`src/rtl/change_dispenser.sv`:
```
// Change dispenser: after a vend, pays saldo-PRICE one coin at a time (20/10/5),
// greedy largest-first against per-coin stock, then reports completion and any shortfall.
//
// state  | meaning
// IDLE   | waiting for vend; refill via load accepted here
// SELECT | pick the largest payable coin, or finish
// OFFER  | coin presented to ejector until coin_ack
// FINISH | done pulse, err valid
module change_dispenser #(
    parameter logic [5:0] PRICE  = 6'd40,
    parameter logic [3:0] INIT_N = 4'd8
) (
    input  logic       i_clk,
    input  logic       i_rst,
    input  logic       i_vend,
    input  logic [5:0] i_saldo,
    input  logic       i_load,
    input  logic [3:0] i_load_n20,
    input  logic [3:0] i_load_n10,
    input  logic [3:0] i_load_n5,
    output logic [4:0] o_coin,
    output logic       o_coin_valid,
    input  logic       i_coin_ack,
    output logic       o_busy,
    output logic       o_done,
    output logic       o_err,
    output logic [3:0] o_n20,
    output logic [3:0] o_n10,
    output logic [3:0] o_n5
);

    typedef enum logic [1:0] {S_IDLE, S_SELECT, S_OFFER, S_FINISH} state_t;

    state_t     r_state, w_state_nxt;
    logic [5:0] r_resto, w_resto_nxt;
    logic [4:0] r_coin, w_coin_nxt;
    logic       r_coin_valid, w_coin_valid_nxt;
    logic       r_done, w_done_nxt;
    logic       r_err, w_err_nxt;
    logic [3:0] r_n20, r_n10, r_n5;
    logic [3:0] w_n20_nxt, w_n10_nxt, w_n5_nxt;
    logic [4:0] w_pick;

    // Greedy choice; 0 means nothing payable (remainder 1..4 or stock exhausted)
    assign w_pick = (r_resto >= 6'd20 && r_n20 != 4'd0) ? 5'd20 :
                    (r_resto >= 6'd10 && r_n10 != 4'd0) ? 5'd10 :
                    (r_resto >= 6'd5  && r_n5  != 4'd0) ? 5'd5  : 5'd0;

    always_ff @(posedge i_clk) begin
        if (i_rst) begin
            r_state <= S_IDLE;
        end else begin
            r_state <= w_state_nxt;
        end
    end

    always_comb begin
        w_state_nxt = r_state;
        case (r_state)
            S_IDLE:   if (i_vend) w_state_nxt = (i_saldo >= PRICE) ? S_SELECT : S_FINISH;
            S_SELECT: w_state_nxt = (r_resto != 6'd0 && w_pick != 5'd0) ? S_OFFER : S_FINISH;
            S_OFFER:  if (i_coin_ack) w_state_nxt = S_SELECT;
            S_FINISH: w_state_nxt = S_IDLE;
            default:  w_state_nxt = S_IDLE;
        endcase
    end

    always_comb begin
        w_resto_nxt      = r_resto;
        w_coin_nxt       = r_coin;
        w_coin_valid_nxt = r_coin_valid;
        w_done_nxt       = 1'b0;
        w_err_nxt        = r_err;
        w_n20_nxt        = r_n20;
        w_n10_nxt        = r_n10;
        w_n5_nxt         = r_n5;
        case (r_state)
            S_IDLE: begin
                if (i_vend) begin
                    if (i_saldo >= PRICE) begin
                        w_resto_nxt = i_saldo - PRICE;
                    end else begin
                        w_err_nxt  = 1'b1;
                        w_done_nxt = 1'b1;
                    end
                end else if (i_load) begin
                    w_n20_nxt = i_load_n20;
                    w_n10_nxt = i_load_n10;
                    w_n5_nxt  = i_load_n5;
                end
            end
            S_SELECT: begin
                if (r_resto == 6'd0) begin
                    w_done_nxt = 1'b1;
                    w_err_nxt  = 1'b0;
                end else if (w_pick != 5'd0) begin
                    w_coin_nxt       = w_pick;
                    w_coin_valid_nxt = 1'b1;
                end else begin
                    w_done_nxt  = 1'b1;
                    w_err_nxt   = 1'b1;
                    w_resto_nxt = 6'd0;
                end
            end
            S_OFFER: begin
                if (i_coin_ack) begin
                    w_resto_nxt      = r_resto - {1'b0, r_coin};
                    w_coin_nxt       = 5'd0;
                    w_coin_valid_nxt = 1'b0;
                    case (r_coin)
                        5'd20:   w_n20_nxt = r_n20 - 4'd1;
                        5'd10:   w_n10_nxt = r_n10 - 4'd1;
                        5'd5:    w_n5_nxt  = r_n5 - 4'd1;
                        default: ;
                    endcase
                end
            end
            S_FINISH: begin
                w_err_nxt = 1'b0;
            end
            default: ;
        endcase
    end

    always_ff @(posedge i_clk) begin
        if (i_rst) begin
            r_resto      <= 6'd0;
            r_coin       <= 5'd0;
            r_coin_valid <= 1'b0;
            r_done       <= 1'b0;
            r_err        <= 1'b0;
            r_n20        <= INIT_N;
            r_n10        <= INIT_N;
            r_n5         <= INIT_N;
        end else begin
            r_resto      <= w_resto_nxt;
            r_coin       <= w_coin_nxt;
            r_coin_valid <= w_coin_valid_nxt;
            r_done       <= w_done_nxt;
            r_err        <= w_err_nxt;
            r_n20        <= w_n20_nxt;
            r_n10        <= w_n10_nxt;
            r_n5         <= w_n5_nxt;
        end
    end

    assign o_coin       = r_coin;
    assign o_coin_valid = r_coin_valid;
    assign o_busy       = (r_state != S_IDLE);
    assign o_done       = r_done;
    assign o_err        = r_err;
    assign o_n20        = r_n20;
    assign o_n10        = r_n10;
    assign o_n5         = r_n5;

endmodule

```
`config.mk`:
```
export PLATFORM = ihp-sg13g2
export DESIGN_NAME = change_dispenser
export DESIGN_NICKNAME = d
export VERILOG_FILES = /design/src/rtl/change_dispenser.sv
export SDC_FILE = /design/constraint.sdc
export NUM_CORES = 1
export LEC_CHECK = 0
export ABC_CLOCK_PERIOD_IN_PS = 1200
export BUFFER_PORTS_ARGS = -buffer_cell sg13g2_buf_4
export CORE_ASPECT_RATIO = 1.75
export CORE_UTILIZATION = 50
export CTS_CLUSTER_SIZE = 5
export DETAILED_ROUTE_END_ITERATION = 10
export GPL_TIMING_DRIVEN = 0
export HOLD_SLACK_MARGIN = 0.06
export PLACE_DENSITY = 0.89
export SYNTH_ARGS = -nofsm -noshare
export SYNTH_HDL_FRONTEND = slang
export SYNTH_SLANG_ARGS = --single-unit
```
`constraint.sdc`:
```
create_clock -name i_clk -period 1.2 [get_ports i_clk]
set_input_delay 0.24 -clock i_clk [delete_from_list [all_inputs] [get_ports i_clk]]
set_output_delay 0.24 -clock i_clk [all_outputs]
set_load 0.1 [all_outputs]
```
==> results of run 1 <==
==> registers in the layout, summed over array words and instances (netlist names) <==
name / cells
o_coin: 4
o_coin_valid: 1
o_done: 1
o_err: 1
o_n10: 4
o_n20: 4
o_n5: 4
r_resto: 6
r_state: 2
==> what timing repair did <==
action                     CTS  global route
resized for setup           32            22
pin swaps                   14            19
setup buffers               30            20
gates cloned                 0             0
setup endpoints to repair   27            27
==> per-layer routing <==
| metal | GRT usage [%] | vias up | part of all wire [%] |
|---|---|---|---|
| Metal5 | 0 | - | 0.19 |
| Metal4 | 2.596 | 12 | 19 |
| Metal3 | 10.41 | 314 | 32 |
| Metal2 | 28.39 | 1134 | 49 |
| Metal1 | - | 1118 | - |
==> synthesized netlist by cell type (all sizes together) <==
library cell,n
nor3,16
tiehi,1
nand3b,1
a221oi,10
xnor2,5
and4,1
and2,4
nand3,7
or2,4
a21oi,17
nor2,23
buf,17
xor2,3
dfrbpq,27
or3,2
inv,13
nand2,13
nor2b,11
nand4,1
nand2b,12
o21ai,31
a21o,3
a22oi,16
mux2,6
==> per-stage QoR <==
stage / TNS (ns) / power [mW] / util [%] / hold slack (ns)
2_1_floorplan: -0.4063 / 2.309 / - / 0.3145
3_3_place_gp: -1.006 / 2.581 / 65.42 / 0.2922
3_5_place_dp: -5.637 / 2.643 / 66.97 / 0.3003
4_1_cts: -0.1986 / 3.222 / 74.09 / 0.2546
5_1_grt: -3.209 / 3.594 / 77.52 / 0.2666
6_report: -2.083 / 3.467 / 77.52 / 0.2582
==> power by group <==
group	switching (mW)	internal, mW
clock	0.208	0.176
sequential	0.0849	1.37
combinational	0.947	0.677
total	1.24	2.23
==> worst max-delay path, stage by stage, from the launching register on <==
cell	delay [ns]
dfrbpq_2	0.20
buf_8	0.08
o21ai_1	0.13
a22oi_1	0.18
or3_1	0.20
o21ai_1	0.13
buf_4	0.13
buf_8	0.08
and4_1	0.13
nor3_1	0.04
==> path summary, 6_finish.rpt <==
path / startpoint / end / slack [ns] / cells past startpoint
max: r_resto[2] / r_resto[2] / -0.22 / 9
min: i_load_n5[0] / o_n5[0] / 0.26 / 3
max reg2reg: r_resto[2] / r_resto[2] / -0.22 / 9
min reg2reg: o_err / o_err / 0.32 / 2
==> kinds of logic (layout without fill, tap and decap cells) <==
logic type,count (synthesis),count (layout),share of synthesized area (%)
DFF,27,27,38.56
buffers and inverters,30,136,6.559
AOI/OAI and AO/OA,77,77,23.10
other,1,27,0.2116
muxes,6,6,3.173
and+or+nand+nor,95,95,25.02
xor gates and xnor gates,8,8,3.385
==> area by class of cell <==
type,instances,area (sq um),area share (%)
multi-input combinational,186,1938,38.14
sequential,27,1359,26.75
timing repair buffer,100,1217,23.96
buffer,15,205.0,4.036
tie,27,196.0,3.857
clock buffer,7,87.09,1.714
inverter,13,72.58,1.429
clock inverter,1,5.443,0.1071
==> metrics.yaml, run 1 <==
outcome:
  status: "finished, violations left"
  violations: "setup timing"
sta:
  rsz0062_at_grt: "yes"
  setup_ws_ns: -0.2189
  setup_violations: 20
  drv_fanout: 0
  worst_pin_slew_ns: 0.2582
  worst_clock_skew_ns: 0.01024
  drv_slew: 0
  finalHoldViolations: 0
  post-route-period-util_pct: 118.2
  slew_headroom_pct: 89.70
  fmax_mhz: 704.8
  period_needed_ns: 1.419
synth:
  yosysTopAreaCell: "dfrbpq_1"
  yosysSeqAreaShare_pct: 38.56
  yosysUniqueCellTypes: 27
  ys.warnings.count: 1
  synth_area_leaders: "dfrbpq_1 39%, o21ai_1 8.2%, a22oi_1 5.1%"
  synthCells: 244
  synth_top_area_share_pct: 38.56
  netlist_area_sq_um: 3431
  synth_area_per_cell_sq_um: 14.06
  ys_ff_latch: 27
drt:
  metal2_length_microns: 5456
  post_drt_via_cell_ratio: 6.856
  wl_metal3_microns: 3535
  antenna_left: 0
  drc: 0
  route.metal4.wl_microns: 2139
  dr.pass1.iters: 5
  drt_wl_total_microns: 11150
  dr_total_vias: 2578
  wire_per_inst_microns: 29.66
  drt_iter0_drc: 505
floorplanning:
  coreArea_sq_um: 6554
  start_util_pct: 52.35
  io_pins: 44
  die-width_microns: 97.62
  dieArea_sq_um: 14110
  tap-cell-count: 0
  die_h_microns: 144.6
  rows: 28
setup_path:
  criticalPathCategory: "reg -> reg"
  startpoint_type: "flop"
  cp_data_required_time_ns: 1.28
  cp.arrival_ns: 1.50
  cp-end-kind: "flop"
  cp_max_fo: 8
clock_tree:
  clkLatencyLatePin_ns: 0.20
  cts_tree: "done"
  ctsRootBufferMaster: "buf_4"
  cts.clk_slew.worst_paths_ns: 0.06
  htreeDepth: 2
  numCtsBuffers: 5
  clockBufferDepth: 2
  postCtsHoldBufs: 0
  cts_sinks: 27
placement:
  dp_cells: 326
  io_buffer_count: 42
  dp_hpwl_microns: 6613
  place_area_sq_um: 4389
  gp_congestion: 0.5128
  place_ws_ns: -0.3719
cells_and_area:
  drive_gt1_share_pct: 30.85
  final_nets: 398
  area_growth_pct: 48.07
  n_fill_cell: 266
  layout_commonest_cell: "buf_4"
  final_cells: 376
  final_area_sq_um: 5080
  n_antenna_cell: 0
  mostFrequentLayoutCells: "52 x buf_4, 46 x buf_1, 31 x o21ai_1, 27 x tiehi, 22 x nor2_1"
global_routing:
  grt_antenna_before_repair: 0
  grt_pass1_wl_microns: 14820
  first_global_vias: 2147
  track_usage_pct: 9.758
  grt.overflow.total: 0
  grt_max_degree: 9
power_and_ir_drop:
  p_per_area_nw_per_um2: 682.3
  vdd_drop_max_v: 0.005973
  p_leak_nw: 139.1
run:
  maxCapViolations: 0
min_path:
  hp-class: "in -> reg"
Note: power is estimated with default switching activity, not from simulation.
==> run 2: changes to the inputs <==
--- a/config.mk
+++ b/config.mk
@@ -9,11 +9,12 @@
 export BUFFER_PORTS_ARGS = -buffer_cell sg13g2_buf_4
 export CORE_ASPECT_RATIO = 1.75
 export CORE_UTILIZATION = 50
+export CTS_CLUSTER_DIAMETER = 80
 export CTS_CLUSTER_SIZE = 5
 export DETAILED_ROUTE_END_ITERATION = 10
-export GPL_TIMING_DRIVEN = 0
 export HOLD_SLACK_MARGIN = 0.06
 export PLACE_DENSITY = 0.89
+export RECOVER_POWER = 25
 export SYNTH_ARGS = -nofsm -noshare
 export SYNTH_HDL_FRONTEND = slang
 export SYNTH_SLANG_ARGS = --single-unit
==> run 2 against run 1 <==
  * The run still ends with setup timing unresolved
  * Utilization decreased by 5.8 points
  * Count of clock-buffer cells in the layout unchanged
  * First-iteration DRC count decreased by 64%
  * Worst setup slack improved by 0.12 ns
  * Register-to-register slack improved by 0.12 ns
  * Global-route usage decreased by 1.7 points
  * Cell count decreased by 5.3%
  * Via count decreased by 16%
  * Critical path type unchanged
  * Largest cell class unchanged
  * Highest routed layer is now Metal4
==> metrics.yaml, run 2 (synthesis gave the netlist of run 1 again) <==
outcome:
  status: "finished, violations left"
  violations: "setup timing"
setup_path:
  crit_path_max_incr_delay_ns: 0.21  # about the same
  cp-end-kind: "flop"
  cp.arrival_ns: 1.38  # -0.12 ns
  cpMaxStageDelayCell: "dfrbpq_2"
  startpoint_type: "flop"
  worstPathCellList: "buf_8 -> o21ai_1 -> a22oi_1 -> or3_1 -> o21ai_1 -> buf_2 -> and4_1 -> nor3_1"
  cp_data_required_time_ns: 1.29  # about the same
  crit_top_cell: "o21ai_1"
  criticalPathCategory: "reg -> reg"
  cp_max_fo: 5  # -3
placement:
  gp_congestion: 0.4883  # -4.8%
  io_buffer_count: 43  # +2.4%
  dp_hpwl_microns: 6407  # -3.1%
global_routing:
  track_usage_pct: 8.075  # -1.7 points
  use_metal4_pct: 0.2023  # -2.4 points
  busiest_layer: "Metal2"
  grt_antenna_before_repair: 0  # unchanged
  grt_max_degree: 9  # unchanged
  use_metal3_pct: 9.174  # -1.2 points
  first_global_vias: 1965  # -8.5%
  grt_pass1_wl_microns: 12660  # -15%
  grt.overflow.total: 0  # unchanged
  grt_util_metal2_pct: 24.71  # -3.7 points
clock_tree:
  htreeDepth: 2  # unchanged
  cts.clk_slew.worst_paths_ns: 0.05  # about the same
  cts_sinks: 27  # unchanged
  numCtsBuffers: 5  # unchanged
  clkLatencyLatePin_ns: 0.20  # about the same
  cts_tree: "done"
  clockBufferDepth: 2  # unchanged
  postCtsHoldBufs: 0  # unchanged
  ctsRootBufferMaster: "buf_4"
sta:
  finalHoldViolations: 0  # unchanged
  setup_ws_ns: -0.09767  # +0.1213 ns
  drv_fanout: 0  # unchanged
  period_needed_ns: 1.298  # -0.1213 ns
  slew_headroom_pct: 82.55  # -7.2 points
  worst_clock_skew_ns: 0.007427  # -0.002813 ns
  worst_pin_slew_ns: 0.4376  # +0.1794 ns
  fmax_mhz: 770.6  # +9.3%
  post-route-period-util_pct: 108.1  # -10 points
  drv_slew: 0  # unchanged
  rsz0062_at_grt: "yes"
  setup_violations: 9  # -55%
drt:
  wl_metal3_microns: 2823  # -20%
  drt_wl_total_microns: 8289  # -26%
  drt_iter0_drc: 184  # -64%
  dr.pass1.iters: 4  # -1
  drc: 0  # unchanged
  route.metal4.wl_microns: 845  # -60%
  antenna_left: 0  # unchanged
  post_drt_via_cell_ratio: 6.090  # -11%
  wire_per_inst_microns: 23.28  # -22%
  metal2_length_microns: 4620  # -15%
  dr_total_vias: 2168  # -16%
floorplanning:
  dieArea_sq_um: 14110  # unchanged
  io_pins: 44  # unchanged
  die_h_microns: 144.6  # unchanged
  start_util_pct: 52.35  # unchanged
  tap-cell-count: 0  # unchanged
  die-width_microns: 97.62  # unchanged
  rows: 28  # unchanged
  coreArea_sq_um: 6554  # unchanged
power_and_ir_drop:
  vdd_drop_max_v: 0.006116  # +2.4%
  power_mw: 3.170  # -8.6%
  p_leak_nw: 149.8  # +7.7%
  p_per_area_nw_per_um2: 674.5  # -1.1%
cells_and_area:
  fin_util_pct: 71.71  # -5.8 points
  regMostFlops: "r_resto"
  layout_commonest_cell: "buf_1"
  drive_gt1_share_pct: 24.72  # -6.1 points
  area_growth_pct: 36.96
  final_nets: 378  # -5.0%
  mostFrequentLayoutCells: "47 x buf_1, 41 x buf_4, 31 x o21ai_1, 27 x tiehi, 20 x nor2_1"
  largest_reg_flops: 6  # unchanged
  n_antenna_cell: 0  # unchanged
  n_fill_cell: 309  # +16%
min_path:
  hp-class: "in -> reg"
run:
  maxCapViolations: 0  # unchanged
==> run 2: cell types whose count changed in the layout (fill, tap and decap cells not counted), moves of 3 or more <==
cell / before / now
buf_4: 52 / 41
buf_8: 14 / 6
nor2b_1: 8 / 11
nor2b_2: 3 / 0
==> run 2: final timing paths <==
kind | startpoint | to | slack (ns) | cells after the start
max | r_resto[3] | r_resto[2] | -0.1 | 8
min | i_rst | o_n20[2] | 0.21 | 2
max reg2reg | r_resto[3] | r_resto[2] | -0.1 | 8
min reg2reg | o_coin_valid | o_coin_valid | 0.31 | 2
==> run 2: routing by layer <==
layer   vias up  share of wire (%)
Metal5        -                  0
Metal4        0                 10
Metal3      122                 34
Metal1     1082                  -
Metal2      964                 56
==> run 2: metrics by stage <==
| stage | setup WS, ns | instance area, sq um | setup TNS [ns] | instances | hold slack (ns) |
|---|---|---|---|---|---|
| floorplan | -0.1070 | 3678 | -0.4063 | 270 | 0.3145 |
| global placement | 0.01411 | 4491 | 0 | 339 | 0.2966 |
| detailed placement | -0.03291 | 4491 | -0.07716 | 339 | 0.3019 |
| CTS | -0.009361 | 4638 | -0.01837 | 350 | 0.2083 |
| global route | -0.1650 | 4699 | -1.237 | 356 | 0.2003 |
| finish | -0.09767 | 4699 | -0.4334 | 356 | 0.2090 |
==> run 2: area by class of cell <==
class / count / area [sq um] / share of cell area [%]
sequential: 27 / 1355 / 28.84
multi-input combinational: 186 / 1921 / 40.89
inverter: 13 / 70.76 / 1.506
tie: 27 / 196.0 / 4.170
clock buffer: 7 / 87.09 / 1.853
timing repair buffer: 95 / 1063 / 22.63
clock inverter: 1 / 5.443 / 0.1158
==> run 2: what timing repair did <==
action / in CTS / in global routing
setup buffers: 3 / 8
pin swaps: 2 / 14
endpoints found under the setup margin: 9 / 24
gates cloned: 0 / 0
gates resized for setup: 7 / 12
hold endpoints to repair: 0 / 0
==> run 2: worst max-delay path, delay by kind of cell, from the launching register on <==
kind	cells	cell delay (ns)
AO/OA/AOI/OAI	3	0.39
AND/OR/NAND/NOR	3	0.38
buffers and inverters	2	0.21
flip-flops	1	0.21
==> run 2: where the power goes <==
part	internal, mW	switching, mW	total [mW]
sequential	1.37	0.0770	1.45
combinational	0.528	0.816	1.34
clock	0.176	0.201	0.377
total	2.08	1.09	3.17
==> run 3: changes to the inputs <==
--- a/config.mk
+++ b/config.mk
@@ -13,7 +13,7 @@
 export CTS_CLUSTER_SIZE = 5
 export DETAILED_ROUTE_END_ITERATION = 10
 export HOLD_SLACK_MARGIN = 0.06
-export PLACE_DENSITY = 0.89
+export PLACE_DENSITY = 0.77
 export RECOVER_POWER = 25
 export SYNTH_ARGS = -nofsm -noshare
 export SYNTH_HDL_FRONTEND = slang
==> run 3 against run 2 <==
  * The flow now finishes without violations
  * Non-clock buffer count grew 9
  * Sequential power barely moved
  * Power shrank 1.6%
  * Worst setup slack improved by 0.10 ns
  * Sequential share of layout area decreased by 0.16 points
  * Largest power group unchanged
  * Critical endpoint unchanged
  * Via count decreased by 4.5%
==> metrics.yaml, run 3 (synthesis gave the netlist of run 1 again) <==
floorplanning:
  dieArea_sq_um: 14110  # unchanged
  die_h_microns: 144.6  # unchanged
  rows: 28  # unchanged
  coreArea_sq_um: 6554  # unchanged
  die-width_microns: 97.62  # unchanged
  io_pins: 44  # unchanged
  tap-cell-count: 0  # unchanged
  start_util_pct: 52.35  # unchanged
clock_tree:
  cts.clk_slew.worst_paths_ns: 0.06  # about the same
  ctsRootBufferMaster: "buf_4"
  numCtsBuffers: 5  # unchanged
  cts_sinks: 27  # unchanged
  postCtsHoldBufs: 0  # unchanged
  clockBufferDepth: 2  # unchanged
  htreeDepth: 2  # unchanged
  cts_tree: "done"
  clkLatencyLatePin_ns: 0.20  # about the same
power_and_ir_drop:
  p_int_mw: 2.062  # -0.64%
  switchingPower_mw: 1.057  # -3.4%
  switching_share_pct: 33.89  # -0.64 points
  p_clk_share_pct: 12.3  # +0.4 points
  p_comb_share_pct: 41.2  # -1.2 points
  p_leak_nw: 139.1  # -7.1%
  vdd_drop_max_v: 0.01202  # +97%
  power_mw: 3.119  # -1.6%
  p_per_area_nw_per_um2: 660.1  # -2.1%
  seqPwrFrac_pct: 46.6  # +0.9 points
global_routing:
  grt_util_metal2_pct: 22.42  # -2.3 points
  first_global_vias: 1964  # -0.051%
  grt_pass1_wl_microns: 12200  # -3.6%
  grt_max_degree: 9  # unchanged
  busiest_layer: "Metal2"
  grt.overflow.total: 0  # unchanged
  grt_antenna_before_repair: 0  # unchanged
  use_metal4_pct: 0.4046  # +0.20 points
  track_usage_pct: 7.697  # -0.38 points
  use_metal3_pct: 9.463  # +0.29 points
sta:
  period_needed_ns: 1.195  # -0.1029 ns
  worst_pin_slew_ns: 0.4376  # -0.00005460 ns
  worst_clock_skew_ns: 0.006204  # -0.001222 ns
  drv_slew: 0  # unchanged
  slew_headroom_pct: 82.55  # about the same
  drv_fanout: 0  # unchanged
  finalHoldViolations: 0  # unchanged
  fin_setup_tns_ns: 0  # +0.4334 ns
  setup_violations: 0  # -9
  fmax_mhz: 837.0  # +8.6%
  post-route-period-util_pct: 99.56  # -8.6 points
  rsz0062_at_grt: "yes"
setup_path:
  criticalPathCategory: "reg -> reg"
  cp.arrival_ns: 1.28  # -0.10 ns
  worstPathCellList: "nor3_2 -> a22oi_1 -> or3_1 -> o21ai_1 -> buf_2 -> and4_1 -> nor3_1"
  cp_data_required_time_ns: 1.28  # about the same
  startpoint_type: "flop"
  cp_max_fo: 6  # +1
  crit_path_max_incr_delay_ns: 0.22  # about the same
  cpMaxStageDelayCell: "dfrbpq_1"
  cp-end-kind: "flop"
  critPathTopFamily: "simple AND/OR/NAND/NOR gates"
  critPathBufInv: 1  # -1
drt:
  post_drt_via_cell_ratio: 5.671  # -6.9%
  route.metal4.wl_microns: 496  # -41%
  wl_metal3_microns: 2700  # -4.4%
  dr_total_vias: 2070  # -4.5%
  drt_iter0_drc: 227  # +23%
  drt_wl_total_microns: 7774  # -6.2%
  metal2_length_microns: 4577  # -0.93%
  wire_per_inst_microns: 21.30  # -8.5%
  drc: 0  # unchanged
  dr.pass1.iters: 4  # unchanged
  antenna_left: 0  # unchanged
cells_and_area:
  n_fill_cell: 342  # +11%
  area_growth_pct: 37.71
  largest_reg_flops: 6  # unchanged
  mostFrequentLayoutCells: "59 x buf_1, 39 x buf_4, 31 x o21ai_1, 27 x tiehi, 22 x nor2_1"
  final_cells: 365  # +2.5%
  n_antenna_cell: 0  # unchanged
  regMostFlops: "r_resto"
  drive_gt1_share_pct: 22.74  # -2.0 points
  final_nets: 387  # +2.4%
  layout_commonest_cell: "buf_1"
run:
  maxCapViolations: 0  # unchanged
placement:
  dp_cells: 338  # -0.29%
  gp_congestion: 0.4884  # about the same
  io_buffer_count: 43  # unchanged
  dp_hpwl_microns: 6154  # -4.0%
outcome:
  status: "complete, no violations"
min_path:
  hp-class: "in -> reg"
## run 3: power by group through the flow
stage | Sequential [mW] | Clock [mW] | Combinational, mW
final | 1.45 | 0.382 | 1.28
after global routing | 1.46 | 0.437 | 1.39
after CTS | 1.46 | 0.395 | 1.20
after detailed placement | 1.47 | 0 | 1.19
after global placement | 1.47 | 0 | 1.17
after floorplan | 1.67 | 0 | 0.638
## run 3: cell type report
cell class	count	area, sq um	area share [%]
inverter	13	70.76	1.498
multi-input combinational	186	1912	40.48
sequential	27	1355	28.69
timing repair buffer	104	1098	23.23
clock inverter	1	5.443	0.1152
tie	27	196.0	4.147
clock buffer	7	87.09	1.843
## run 3: worst paths after layout
kind | from | to | slack (ns) | cells past startpoint
max | r_resto[3] | r_resto[2] | 0.005 | 7
min | i_rst | o_n5[1] | 0.21 | 2
max reg2reg | r_resto[3] | r_resto[2] | 0.005 | 7
min reg2reg | o_coin_valid | o_coin_valid | 0.30 | 2
## run 3: routing by layer
layer	vias up	part of all wire [%]
Metal1	1095	-
Metal2	905	59
Metal3	70	35
Metal4	0	6.4
Metal5	-	0
## run 3: worst register-to-register path: cells and delay by family, from the launching register on
kind	cells	stage delay [ns]
simple gates	4	0.50
compound gates	2	0.24
flops	1	0.22
buf+inv	1	0.13
## run 3: timing repair
item                                    in CTS  in global routing
setup buffers                                0                 19
endpoints found under the setup margin       7                 23
pin swaps                                    1                  9
gates resized for setup                      5                 13
## run 3: metrics by stage
step	utilization (%)	setup WS, ns	cell area, sq um	hold WS, ns
floorplan	-	-0.1070	3678	0.3145
global placement	68.02	-0.008311	4458	0.2954
detailed placement	68.02	-0.02004	4458	0.3013
CTS	69.63	-0.004610	4563	0.1983
global route	72.09	-0.08736	4725	0.1937
finish	72.09	0.005224	4725	0.2061
